$ cat src/rtl/button_event_decoder.sv
// button_event_decoder: classifies a debounced button into single/double click and long press pulses.
// Double-click detection (WAIT2/PRESS2) is compiled in only with BUTTON_EVENT_DCLICK_EN.
module button_event_decoder #(
    parameter int LONG_CYCLES   = 16,
    parameter int DCLICK_CYCLES = 8
) (
    input  logic clock,
    input  logic reset,
    input  logic debounced,
    output logic single_click,
    output logic double_click,
    output logic long_press,
    output logic held
);
    localparam int MAXC = LONG_CYCLES > DCLICK_CYCLES ? LONG_CYCLES : DCLICK_CYCLES;
    localparam int CW   = $clog2(MAXC + 1);
    localparam logic [CW-1:0] LONG_LIM = CW'(LONG_CYCLES - 1);
`ifdef BUTTON_EVENT_DCLICK_EN
    localparam logic [CW-1:0] DC_LIM = CW'(DCLICK_CYCLES - 1);
    typedef enum logic [2:0] {IDLE, PRESS1, WAIT2, PRESS2, LONG_HELD} state_t;
    logic dc_n;
`else
    typedef enum logic [2:0] {IDLE, PRESS1, LONG_HELD} state_t;
`endif
    state_t state, next;
    logic [CW-1:0] cnt;
    logic sc_n, lp_n, held_n, counted;

    always_comb begin
        next = state;
        sc_n = 1'b0;
        lp_n = 1'b0;
`ifdef BUTTON_EVENT_DCLICK_EN
        dc_n = 1'b0;
`endif
        case (state)
            IDLE: if (debounced) next = PRESS1;
            PRESS1:
                if (!debounced) begin
`ifdef BUTTON_EVENT_DCLICK_EN
                    next = WAIT2;
`else
                    next = IDLE;
                    sc_n = 1'b1;
`endif
                end else if (cnt == LONG_LIM) begin
                    next = LONG_HELD;
                    lp_n = 1'b1;
                end
`ifdef BUTTON_EVENT_DCLICK_EN
            WAIT2:
                if (debounced) next = PRESS2;
                else if (cnt == DC_LIM) begin
                    next = IDLE;
                    sc_n = 1'b1;
                end
            PRESS2:
                if (!debounced) begin
                    next = IDLE;
                    dc_n = 1'b1;
                end else if (cnt == LONG_LIM) begin
                    next = LONG_HELD;
                    lp_n = 1'b1;
                end
`endif
            LONG_HELD: if (!debounced) next = IDLE;
            default: next = IDLE;
        endcase
        held_n = next != IDLE;
`ifdef BUTTON_EVENT_DCLICK_EN
        held_n = held_n && next != WAIT2;
`endif
        // IDLE and LONG_HELD have no limit, so cnt is held at zero there
        counted = state != IDLE && state != LONG_HELD;
    end

    always_ff @(posedge clock) begin
        if (reset) begin
            state        <= IDLE;
            cnt          <= '0;
            single_click <= 1'b0;
            long_press   <= 1'b0;
            held         <= 1'b0;
        end else begin
            state        <= next;
            cnt          <= next != state ? '0 : (counted ? cnt + 1'b1 : cnt);
            single_click <= sc_n;
            long_press   <= lp_n;
            held         <= held_n;
        end
    end

`ifdef BUTTON_EVENT_DCLICK_EN
    always_ff @(posedge clock) double_click <= reset ? 1'b0 : dc_n;
`else
    assign double_click = 1'b0;
`endif
endmodule

$ cat config.mk
export PLATFORM = ihp-sg13g2
export DESIGN_NAME = button_event_decoder
export DESIGN_NICKNAME = d
export VERILOG_FILES = /design/src/rtl/button_event_decoder.sv
export SDC_FILE = /design/constraint.sdc
export NUM_CORES = 1
export LEC_CHECK = 0
export ABC_AREA = 1
export BUFFER_PORTS_ARGS = -buffer_cell sg13g2_buf_1
export CELL_PAD_IN_SITES_DETAIL_PLACEMENT = 1
export CELL_PAD_IN_SITES_GLOBAL_PLACEMENT = 1
export CORE_AREA = 18 18 81 84
export CTS_BUF_LIST = sg13g2_buf_8
export DETAILED_ROUTE_END_ITERATION = 8
export DIE_AREA = 0 0 99 102
export PLACE_DENSITY_LB_ADDON = 0.1
export SYNTH_ARGS = -nofsm -noshare
export SYNTH_HDL_FRONTEND = slang
export SYNTH_SLANG_ARGS = --single-unit
$ cat constraint.sdc
create_clock -name clock -period 1.5 [get_ports clock]
set_input_delay 0.375 -clock clock [delete_from_list [all_inputs] [get_ports clock]]
set_output_delay 0.375 -clock clock [all_outputs]
set_load 0.02 [all_outputs]
==> results of run 1 <==
## flip-flops by register name, indices dropped and copies added, names as in the netlist
| register | flops |
|---|---|
| long_press | 1 |
| single_click | 1 |
| held | 1 |
| cnt | 5 |
| state | 2 |
## layer usage
layer / vias up / wire length [um] / track usage (%)
Metal5: - / 0 / 0
Metal4: 0 / 7 / 0
Metal1: 199 / - / -
Metal2: 143 / 741 / 5.92
Metal3: 4 / 612 / 3.38
## Yosys cell counts (all sizes together)
cell and number:
nor2 11, dfrbpq 10, inv 6, nand2 6
nor3 4, nand3 3, nor2b 3, xnor2 3
a21oi 2, o21ai 2, buf 1, nor4 1
tiehi 1, tielo 1
## cell type report
| cell class | instances | area share, % |
|---|---|---|
| flip-flops and latches | 10 | 46.3 |
| inverters | 6 | 4.12 |
| clock buffers | 3 | 6.69 |
| repair buffers | 5 | 3.43 |
| multi-input cells | 35 | 31.9 |
| tie cells | 11 | 7.55 |
## worst paths after layout
kind	startpoint	end	slack (ns)	depth (start not counted)
setup / recovery	debounced	cnt[4]	0.55	7
hold / removal	state[1]	single_click	0.33	1
setup reg to reg	state[0]	cnt[4]	0.67	5
hold reg to reg	state[1]	single_click	0.33	1
## cells in the final DEF, fill, tap and decap left out
cell type  instances
dfrbpq_1          10
nor2_2             2
nand3_1            3
a21oi_1            2
inv_4              2
nor3_2             2
inv_1              4
tielo              1
nand2_1            3
buf_1              5
tiehi             10
nand2_2            3
o21ai_1            2
nor2b_1            3
nor2_1             9
buf_8              3
nor4_1             1
xnor2_1            3
nor3_1             2
## kinds of logic (layout without fill, tap and decap cells)
group	after synthesis	in the layout
and+or+nand+nor	28	28
buffers and inverters	7	14
AOI/OAI and AO/OA	4	4
other	2	11
DFF	10	10
xor gates and xnor gates	3	3
## power by group through the flow
| stage | logic, mW | registers, mW | clock network, mW |
|---|---|---|---|
| global route | 0.0312 | 0.373 | 0.232 |
| floorplan | 0.0180 | 0.376 | 0 |
| detailed placement | 0.0266 | 0.375 | 0 |
| global placement | 0.0272 | 0.375 | 0 |
| CTS | 0.0271 | 0.372 | 0.221 |
| finish | 0.0269 | 0.372 | 0.213 |
## worst reg2reg max path: cells and delay by family (launching register included)
kind          cells  stage delay [ns]
simple gates      5             0.47
flops             1             0.24
==> reports/results.txt, run 1 <==
Die Wd -> 99 um
FP Rows -> 17
area occupied by registers -> 490 um^2
f_max -> 1.06 GHz
nets -> 75
fin crit period -> 0.947 ns
Die Y -> 102 um
synthesized-area fraction occupied by xor and xnor cells -> 4.88%
Yosys warning count -> 1
switching part of the total power -> 14.3%
H-tree depth -> 1
post-synthesis simple-gate area fraction -> 28.9%
pre-CTS worst setup slack -> 0.414 ns
Startpoint Class -> input port
number of DRC markers in iteration 0 -> 9
crit-path leading delay family -> simple AND/OR/NAND/NOR gates
Via density -> 4.94
global-route wire length before repair -> 2260 um
fin crit share -> 63.1%
die area -> 10100 um^2
Mapped Cells -> 54
layout cell share with drive strength beyond 1 -> 17.1%
Clock Sink Count -> 10
Worst path slowest cell -> nand2_2
Hold WS -> 0.326 ns
RSZ-0062 raised after global routing -> false
compound-gate portion of the synthesized area -> 4.07%
Synth area leader -> dfrbpq_1
CP endpoint kind -> flop
worst path cell trace -> buf_1, inv_4, nor2_2, nor2b_1, nor3_2, nand2_2, nor2_1
delay of the slowest cell on the worst path -> 0.12 ns
Total GRT Usage -> 2.26%
CTS max path bufs -> 2
critical path arrival -> 0.95 ns
Clock power frac -> 34.8%
grt total ovfl -> 0
syn avg cell area -> 16.5 um^2
Setup Viol. Count Final -> 0
DPL Wire Length -> 999 um
TAP cells -> 0
max cap viols -> 0
Critical Path RT -> 1.50 ns
fillers -> 309
share of power burned in registers -> 60.8%
Clock Latency Late Sink -> 0.12 ns
max-fanout violation count -> 0
placed cell areas -> 987 um^2
combinational power share -> 4.4%
count of cell types in the netlist -> 18
Crit Path Category -> in -> reg
Final GP Congestion -> 0.450
core area -> 4010 um^2
CP bufs+invs -> 2
largest net degree at the start of global routing -> 6
Layout Utilization -> 26.4%
TritonCTS clock tree -> done
pwr/cell area -> 578 nW/um^2
Initial DRT Pass Iterations -> 4
io pins -> 7
Worst Max-Slew Pin Slew -> 0.183 ns
synthesized cell area -> 893 um^2
Synth area leaders -> dfrbpq_1, nor2_1, xnor2_1, nand2_2, nor3_2
fraction of synthesized area in multiplexers -> 0%
status -> complete, no violations
Post-CTS Resized -> 0
Pwr Total -> 0.612 mW
Leakage -> 179 nW
CTS root buf -> buf_8
antenna diode instance count -> 0
area grow syn2layout -> 18.5%
worst min-delay path class -> reg -> reg
area of the multi-input gates -> 337 um^2
max_slew headroom -> 92.7%
setup TNS -> 0 ns
post-synthesis register bit count -> 10
Reg clk slew, reported paths -> 0.02 ns
P_int -> 0.524 mW
design area -> 1060 um^2
Initial Utilization -> 22.3%
final count of pins violating max slew -> 0
clk_skew -> 0.000311 ns
final hold vios -> 0
worst setup slack after layout -> 0.553 ns
crit path max fanout -> 5
initial antenna violation count -> 0
WL per Instance -> 19.4 um
net load switching power -> 0.0878 mW
hold buffer count at cts -> 0
placed insts -> 67
non-filler cells, final -> 70
WL final -> 1360 um
# DRC -> 0
sequential share of the synthesized area -> 54.9%
vias in the first global route -> 370
DR vias -> 346
IO buf count -> 5
CTS Buf Count -> 3
post-CTS setup buffers -> 0
maximum vdd drop -> 1.55 mV
largest family of logic cells by synthesized area -> simple AND/OR/NAND/NOR gates
post-route ant nets -> 0
Synth top area share -> 54.9%
Note: power is estimated with default switching activity, not from simulation.
==> inputs of run 2 (changes only) <==
--- a/config.mk
+++ b/config.mk
@@ -5,7 +5,7 @@
 export SDC_FILE = /design/constraint.sdc
 export NUM_CORES = 1
 export LEC_CHECK = 0
-export ABC_AREA = 1
+export ABC_AREA = 0
 export BUFFER_PORTS_ARGS = -buffer_cell sg13g2_buf_1
 export CELL_PAD_IN_SITES_DETAIL_PLACEMENT = 1
 export CELL_PAD_IN_SITES_GLOBAL_PLACEMENT = 1
==> constraint.sdc (replaced) <==
create_clock -name clock -period 0.9 [get_ports clock]
set_input_delay 0.225 -clock clock [delete_from_list [all_inputs] [get_ports clock]]
set_output_delay 0.225 -clock clock [all_outputs]
set_load 0.02 [all_outputs]
==> run 2 against run 1 <==
Against the previous run:
- clock skew about the same
- die area unchanged
- critical path depth down 3
- register-to-register slack worse by 0.60 ns
- routed wire length down 8.5%
- combinational power up 31%
- via count down 2.3%
- power up 64%
- critical endpoint is now state[1]
==> reports/results.txt, run 2 <==
Setup Viol. Count Final -> 0
Crit Path Category -> reg -> reg
Post-CTS Resized -> 0
Reg2Reg Capture Point -> state[1]
RSZ-0062 raised after global routing -> false
vias in the first global route -> 369
Clock Latency Late Sink -> 0.12 ns
max cap viols -> 0
Initial Utilization -> 20.9%
R2R setup slack -> 0.07 ns
Synth area leader -> dfrbpq_1
global-route wire length before repair -> 2090 um
Synth area leaders -> dfrbpq_1, nor3_1, xor2_1, nor2_1, a21oi_1
Via density -> 4.97
commonest non-fill, non-tap cells in the layout -> buf_1, dfrbpq_1, tiehi
CTS Buf Count -> 3
number of DRC markers in iteration 0 -> 25
io pins -> 7
IO buf count -> 5
CP endpoint kind -> flop
Reg-to-Reg Start -> cnt[2]
post-CTS setup buffers -> 0
area grow syn2layout -> 24.9%
syn avg cell area -> 18.2 um^2
worst path cell trace -> nand3_1, or3_1, o21ai_1, nor2b_1
Initial DRT Pass Iterations -> 2
fillers -> 306
largest reg by FF count -> cnt
commonest non-fill, non-tap cell in the layout -> buf_1
top_reg_cell synth -> dfrbpq_1
worst min-delay path class -> in -> reg
post-synthesis register bit count -> 10
core area -> 4010 um^2
Startpoint Class -> flop
Yosys warning count -> 1
count of cell types in the netlist -> 19
TritonCTS clock tree -> done
pwr/cell area -> 960 nW/um^2
fin crit share -> 91.7%
Final GP Congestion -> 0.455
DR vias -> 338
count leader, synth -> dfrbpq_1
Synth top area share -> 58.4%
status -> complete, no violations
critical path arrival -> 0.82 ns
Leakage -> 181 nW
nets -> 73
hold buffer count at cts -> 0
largest net degree at the start of global routing -> 7
f_max -> 1.21 GHz
die area -> 10100 um^2
setup TNS -> 0 ns
initial antenna violation count -> 0
final hold vios -> 0
antenna diode instance count -> 0
CTS max path bufs -> 2
CP Launch Point -> cnt[2]
synthesized cell area -> 838 um^2
maximum vdd drop -> 5.09 mV
max reg flops -> 5
Worst path slowest cell -> dfrbpq_1
crit path max fanout -> 3
FP Rows -> 17
Die Y -> 102 um
clk_skew -> 0.000243 ns
post-route ant nets -> 0
DPL Wire Length -> 1010 um
worst setup path endpoint -> state[1]
delay of the slowest cell on the worst path -> 0.20 ns
# DRC -> 0
layout cell share with drive strength beyond 1 -> 7.35%
grt total ovfl -> 0
Die Wd -> 99 um
Clock Sink Count -> 10
CTS root buf -> buf_8
sequential share of the synthesized area -> 58.4%
max_slew headroom -> 95.0%
Mapped Cells -> 46
Commonest cells post-synth -> dfrbpq_1, nor3_1, nor2_1, xor2_1
Hold WS -> 0.279 ns
WL per Instance -> 18.3 um
fin crit period -> 0.825 ns
Total GRT Usage -> 2.00%
Critical Path RT -> 0.90 ns
TAP cells -> 0
max-fanout violation count -> 0
H-tree depth -> 1
Top Registers -> cnt (5), state (2)
final count of pins violating max slew -> 0
WL final -> 1240 um
Worst Max-Slew Pin Slew -> 0.125 ns
Reg clk slew, reported paths -> 0.03 ns
path depth of the worst reg2reg path -> 4
-- run 2: cell types whose count changed in the layout (fill, tap and decap cells not counted), sizes merged, moves of 4 or more --
| cell | before | now |
|---|---|---|
| nor2 | 11 | 4 |
| buf | 8 | 14 |
| nand2 | 6 | 1 |
| nor3 | 4 | 9 |
| inv | 6 | 2 |
| xor2 | 0 | 4 |
-- run 2: worst min-delay path by stage --
stage | startpoint | to | slack [ns] | depth (start not counted)
after detailed placement | cnt[3] | cnt[3] | 0.33 | 2
after global routing | debounced | single_click | 0.29 | 2
after global placement | cnt[4] | cnt[4] | 0.33 | 2
after CTS | debounced | single_click | 0.28 | 2
after floorplan | reset | cnt[0] | 0.28 | 1
final | debounced | single_click | 0.28 | 2
-- run 2: stage by stage --
| stage | power (mW) | utilization (%) | instances | setup WS, ns | area, um^2 |
|---|---|---|---|---|---|
| final | 1.01 | 26.1 | 68 | 0.0746 | 1050 |
| after global routing | 1.04 | 26.1 | 68 | 0.0161 | 1050 |
| after CTS | 1.02 | 26.1 | 68 | 0.0704 | 1050 |
| after detailed placement | 0.654 | 24.3 | 65 | 0.0519 | 976 |
| after global placement | 0.654 | 24.3 | 65 | 0.0518 | 976 |
| after floorplan | 0.640 | - | 55 | 0.105 | 904 |
-- run 2: worst max-delay path: cells and delay by family (launching register included) --
kind	cells	cell delay (ns)
compound gates	1	0.10
simple gates	3	0.40
flops	1	0.20
-- run 2: cell families after synthesis --
kind of cell,Yosys count,synth area share [%]
simple gates,22,24.0
other cells,2,1.73
buf+inv,3,2.16
xor+xnor,5,8.66
flops,10,58.4
compound gates,4,4.98
-- run 2: routing by layer --
layer	vias to the layer above	global-route usage, %	routed length, um
Metal4	0	0	9
Metal1	197	-	-
Metal3	2	3.34	577
Metal5	-	0	0
Metal2	139	4.80	657
-- run 2: power breakdown --
group	total, mW	internal, mW	switching [mW]
logic	0.0352	0.0105	0.0247
registers	0.614	0.610	0.00374
clock network	0.357	0.245	0.111
-- run 2: cell type report --
type | instances | area [um^2] | share of cell area [%]
flip-flops and latches | 10 | 490 | 46.8
multi-input cells | 31 | 316 | 30.2
repair buffers | 11 | 79.8 | 7.63
tie cells | 11 | 79.8 | 7.63
clock buffers | 3 | 70.8 | 6.76
inverters | 2 | 10.9 | 1.04
==> inputs of run 3 (changes only) <==
--- a/config.mk
+++ b/config.mk
@@ -6,13 +6,13 @@
 export NUM_CORES = 1
 export LEC_CHECK = 0
 export ABC_AREA = 0
-export BUFFER_PORTS_ARGS = -buffer_cell sg13g2_buf_1
+export BUFFER_PORTS_ARGS = -buffer_cell sg13g2_buf_2
 export CELL_PAD_IN_SITES_DETAIL_PLACEMENT = 1
 export CELL_PAD_IN_SITES_GLOBAL_PLACEMENT = 1
-export CORE_AREA = 18 18 81 84
+export CORE_AREA = 22 22 85 88
 export CTS_BUF_LIST = sg13g2_buf_8
 export DETAILED_ROUTE_END_ITERATION = 8
-export DIE_AREA = 0 0 99 102
+export DIE_AREA = 0 0 107 110
 export PLACE_DENSITY_LB_ADDON = 0.1
 export SYNTH_ARGS = -nofsm -noshare
 export SYNTH_HDL_FRONTEND = slang
==> run 3 against run 2 <==
Against the previous run:
- hold slack worse by 0.025 ns
- via count is 1.5% higher
- sequential power is essentially flat
- register-to-register slack got worse by 0.02 ns
- core utilization is 0.52 points higher
- die area rose by 17%
- global-route usage is 0.26 points lower
- largest cell class unchanged
- combinational power grew 3%
- setup slack worse by 0.018 ns
- clock power down 1%
- first-iteration DRC count shrank 40%
- power fell by 0.14%
==> reports/results.txt, run 3 (synthesized netlist as in run 2, its figures left out) <==
max cap viols -> 0
largest net degree at the start of global routing -> 8
H-tree depth -> 1
layout cell share with drive strength beyond 1 -> 18.6%
Clock Sink Count -> 10
number of DRC markers in iteration 0 -> 15
design area -> 1080 um^2
Initial DRT Pass Iterations -> 3
worst path cell trace -> nand3_1, or3_1, o21ai_1, nor2b_1
R2R setup slack -> 0.06 ns
Top Registers -> cnt (5), state (2)
Worst path slowest cell -> or3_1
non-filler cells, final -> 70
worst setup slack after layout -> 0.0564 ns
CTS max path bufs -> 2
WL per Instance -> 19.5 um
max reg flops -> 5
Worst Max-Slew Pin Slew -> 0.134 ns
Metal3 wire length -> 604 um
Die Y -> 110 um
placed insts -> 64
antenna diode instance count -> 0
area grow syn2layout -> 28.4%
commonest non-fill, non-tap cells in the layout -> tiehi, nor3_1, buf_1
Reg2Reg Capture Point -> state[1]
TAP cells -> 0
fin crit period -> 0.844 ns
Die Wd -> 107 um
WL final -> 1370 um
grt total ovfl -> 0
final hold vios -> 0
Crit. path cell count -> 4
Metal4 routed WL -> 0 um
vias in the first global route -> 374
CTS root buf -> buf_8
global-route wire length before repair -> 2130 um
Initial Utilization -> 20.7%
worst setup path endpoint -> state[1]
IO buf count -> 5
crit path max fanout -> 3
pre-CTS worst setup slack -> 0.0243 ns
commonest non-fill, non-tap cell in the layout -> tiehi
core area -> 4040 um^2
clk_skew -> 0.000383 ns
Metal2 WL -> 763 um
crit-path leading delay family -> simple AND/OR/NAND/NOR gates
Via density -> 4.90
nets -> 75
status -> complete, no violations
Reg clk slew, reported paths -> 0.03 ns
Reg-to-Reg Start -> cnt[2]
Total GRT Usage -> 1.74%
Crit Path Category -> reg -> reg
combinational power share -> 3.6%
CP bufs+invs -> 0
# DRC -> 0
Leakage -> 182 nW
path depth of the worst reg2reg path -> 4
Pwr Total -> 1.00 mW
CP endpoint kind -> flop
FP Rows -> 17
net load switching power -> 0.136 mW
CP Launch Point -> cnt[2]
pwr/cell area -> 933 nW/um^2
placed cell areas -> 978 um^2
CTS Buf Count -> 3
max_slew headroom -> 94.7%
share of power burned in registers -> 61.2%
initial antenna violation count -> 0
Clock power frac -> 35.2%
RSZ-0062 raised after global routing -> false
DPL Wire Length -> 1090 um
worst min-delay path class -> in -> reg
Critical Path RT -> 0.90 ns
die area -> 11800 um^2
io pins -> 7
critical path arrival -> 0.84 ns
P_int -> 0.868 mW
final count of pins violating max slew -> 0
f_max -> 1.19 GHz
hold buffer count at cts -> 0
switching part of the total power -> 13.6%
TritonCTS clock tree -> done
largest reg by FF count -> cnt
Startpoint Class -> flop
delay of the slowest cell on the worst path -> 0.21 ns
post-route ant nets -> 0
DR vias -> 343
max-fanout violation count -> 0
maximum vdd drop -> 2.54 mV
fin crit share -> 93.7%
Clock Latency Late Sink -> 0.12 ns
Setup Viol. Count Final -> 0
setup TNS -> 0 ns
Final GP Congestion -> 0.464
[run 3: worst min path at each step]
| stage | from | end | slack, ns | cells past startpoint |
|---|---|---|---|---|
| after floorplan | reset | cnt[0] | 0.28 | 1 |
| after global placement | cnt[4] | cnt[4] | 0.34 | 2 |
| after detailed placement | cnt[4] | cnt[4] | 0.34 | 2 |
| after CTS | debounced | single_click | 0.25 | 2 |
| after global routing | debounced | single_click | 0.26 | 2 |
| final | debounced | single_click | 0.25 | 2 |
[run 3: power by group through the flow]
stage | logic [mW] | registers, mW | clock network, mW
3_5_place_dp | 0.0361 | 0.619 | 0
2_1_floorplan | 0.0196 | 0.620 | 0
4_1_cts | 0.0363 | 0.614 | 0.367
5_1_grt | 0.0417 | 0.615 | 0.379
6_report | 0.0362 | 0.615 | 0.353
3_3_place_gp | 0.0365 | 0.619 | 0
[run 3: per-stage QoR]
| step | hold slack [ns] | utilization [%] |
|---|---|---|
| 2_1_floorplan | 0.281 | - |
| 3_3_place_gp | 0.339 | 24.2 |
| 3_5_place_dp | 0.336 | 24.2 |
| 4_1_cts | 0.255 | 26.0 |
| 5_1_grt | 0.259 | 26.6 |
| 6_report | 0.255 | 26.6 |
[run 3: final cells by class]
type                            instances  area, um^2
Timing Repair Buffer                   13         103
Multi-Input combinational cell         31         316
Clock buffer                            3        70.8
Inverter                                2        10.9
Tie cell                               11        79.8
Fill cell                             307        2960
Sequential cell                        10         495
[run 3: per-layer routing]
layer,GRT usage (%),part of all wire (%)
Metal5,0,0
Metal4,0,0
Metal3,2.83,44
Metal2,4.29,56
[run 3: timing repair]
action,in CTS,in global routing
setup buffers,0,3
setup endpoints to repair,0,5
endpoints found under the hold margin,0,0
resized for setup,0,3
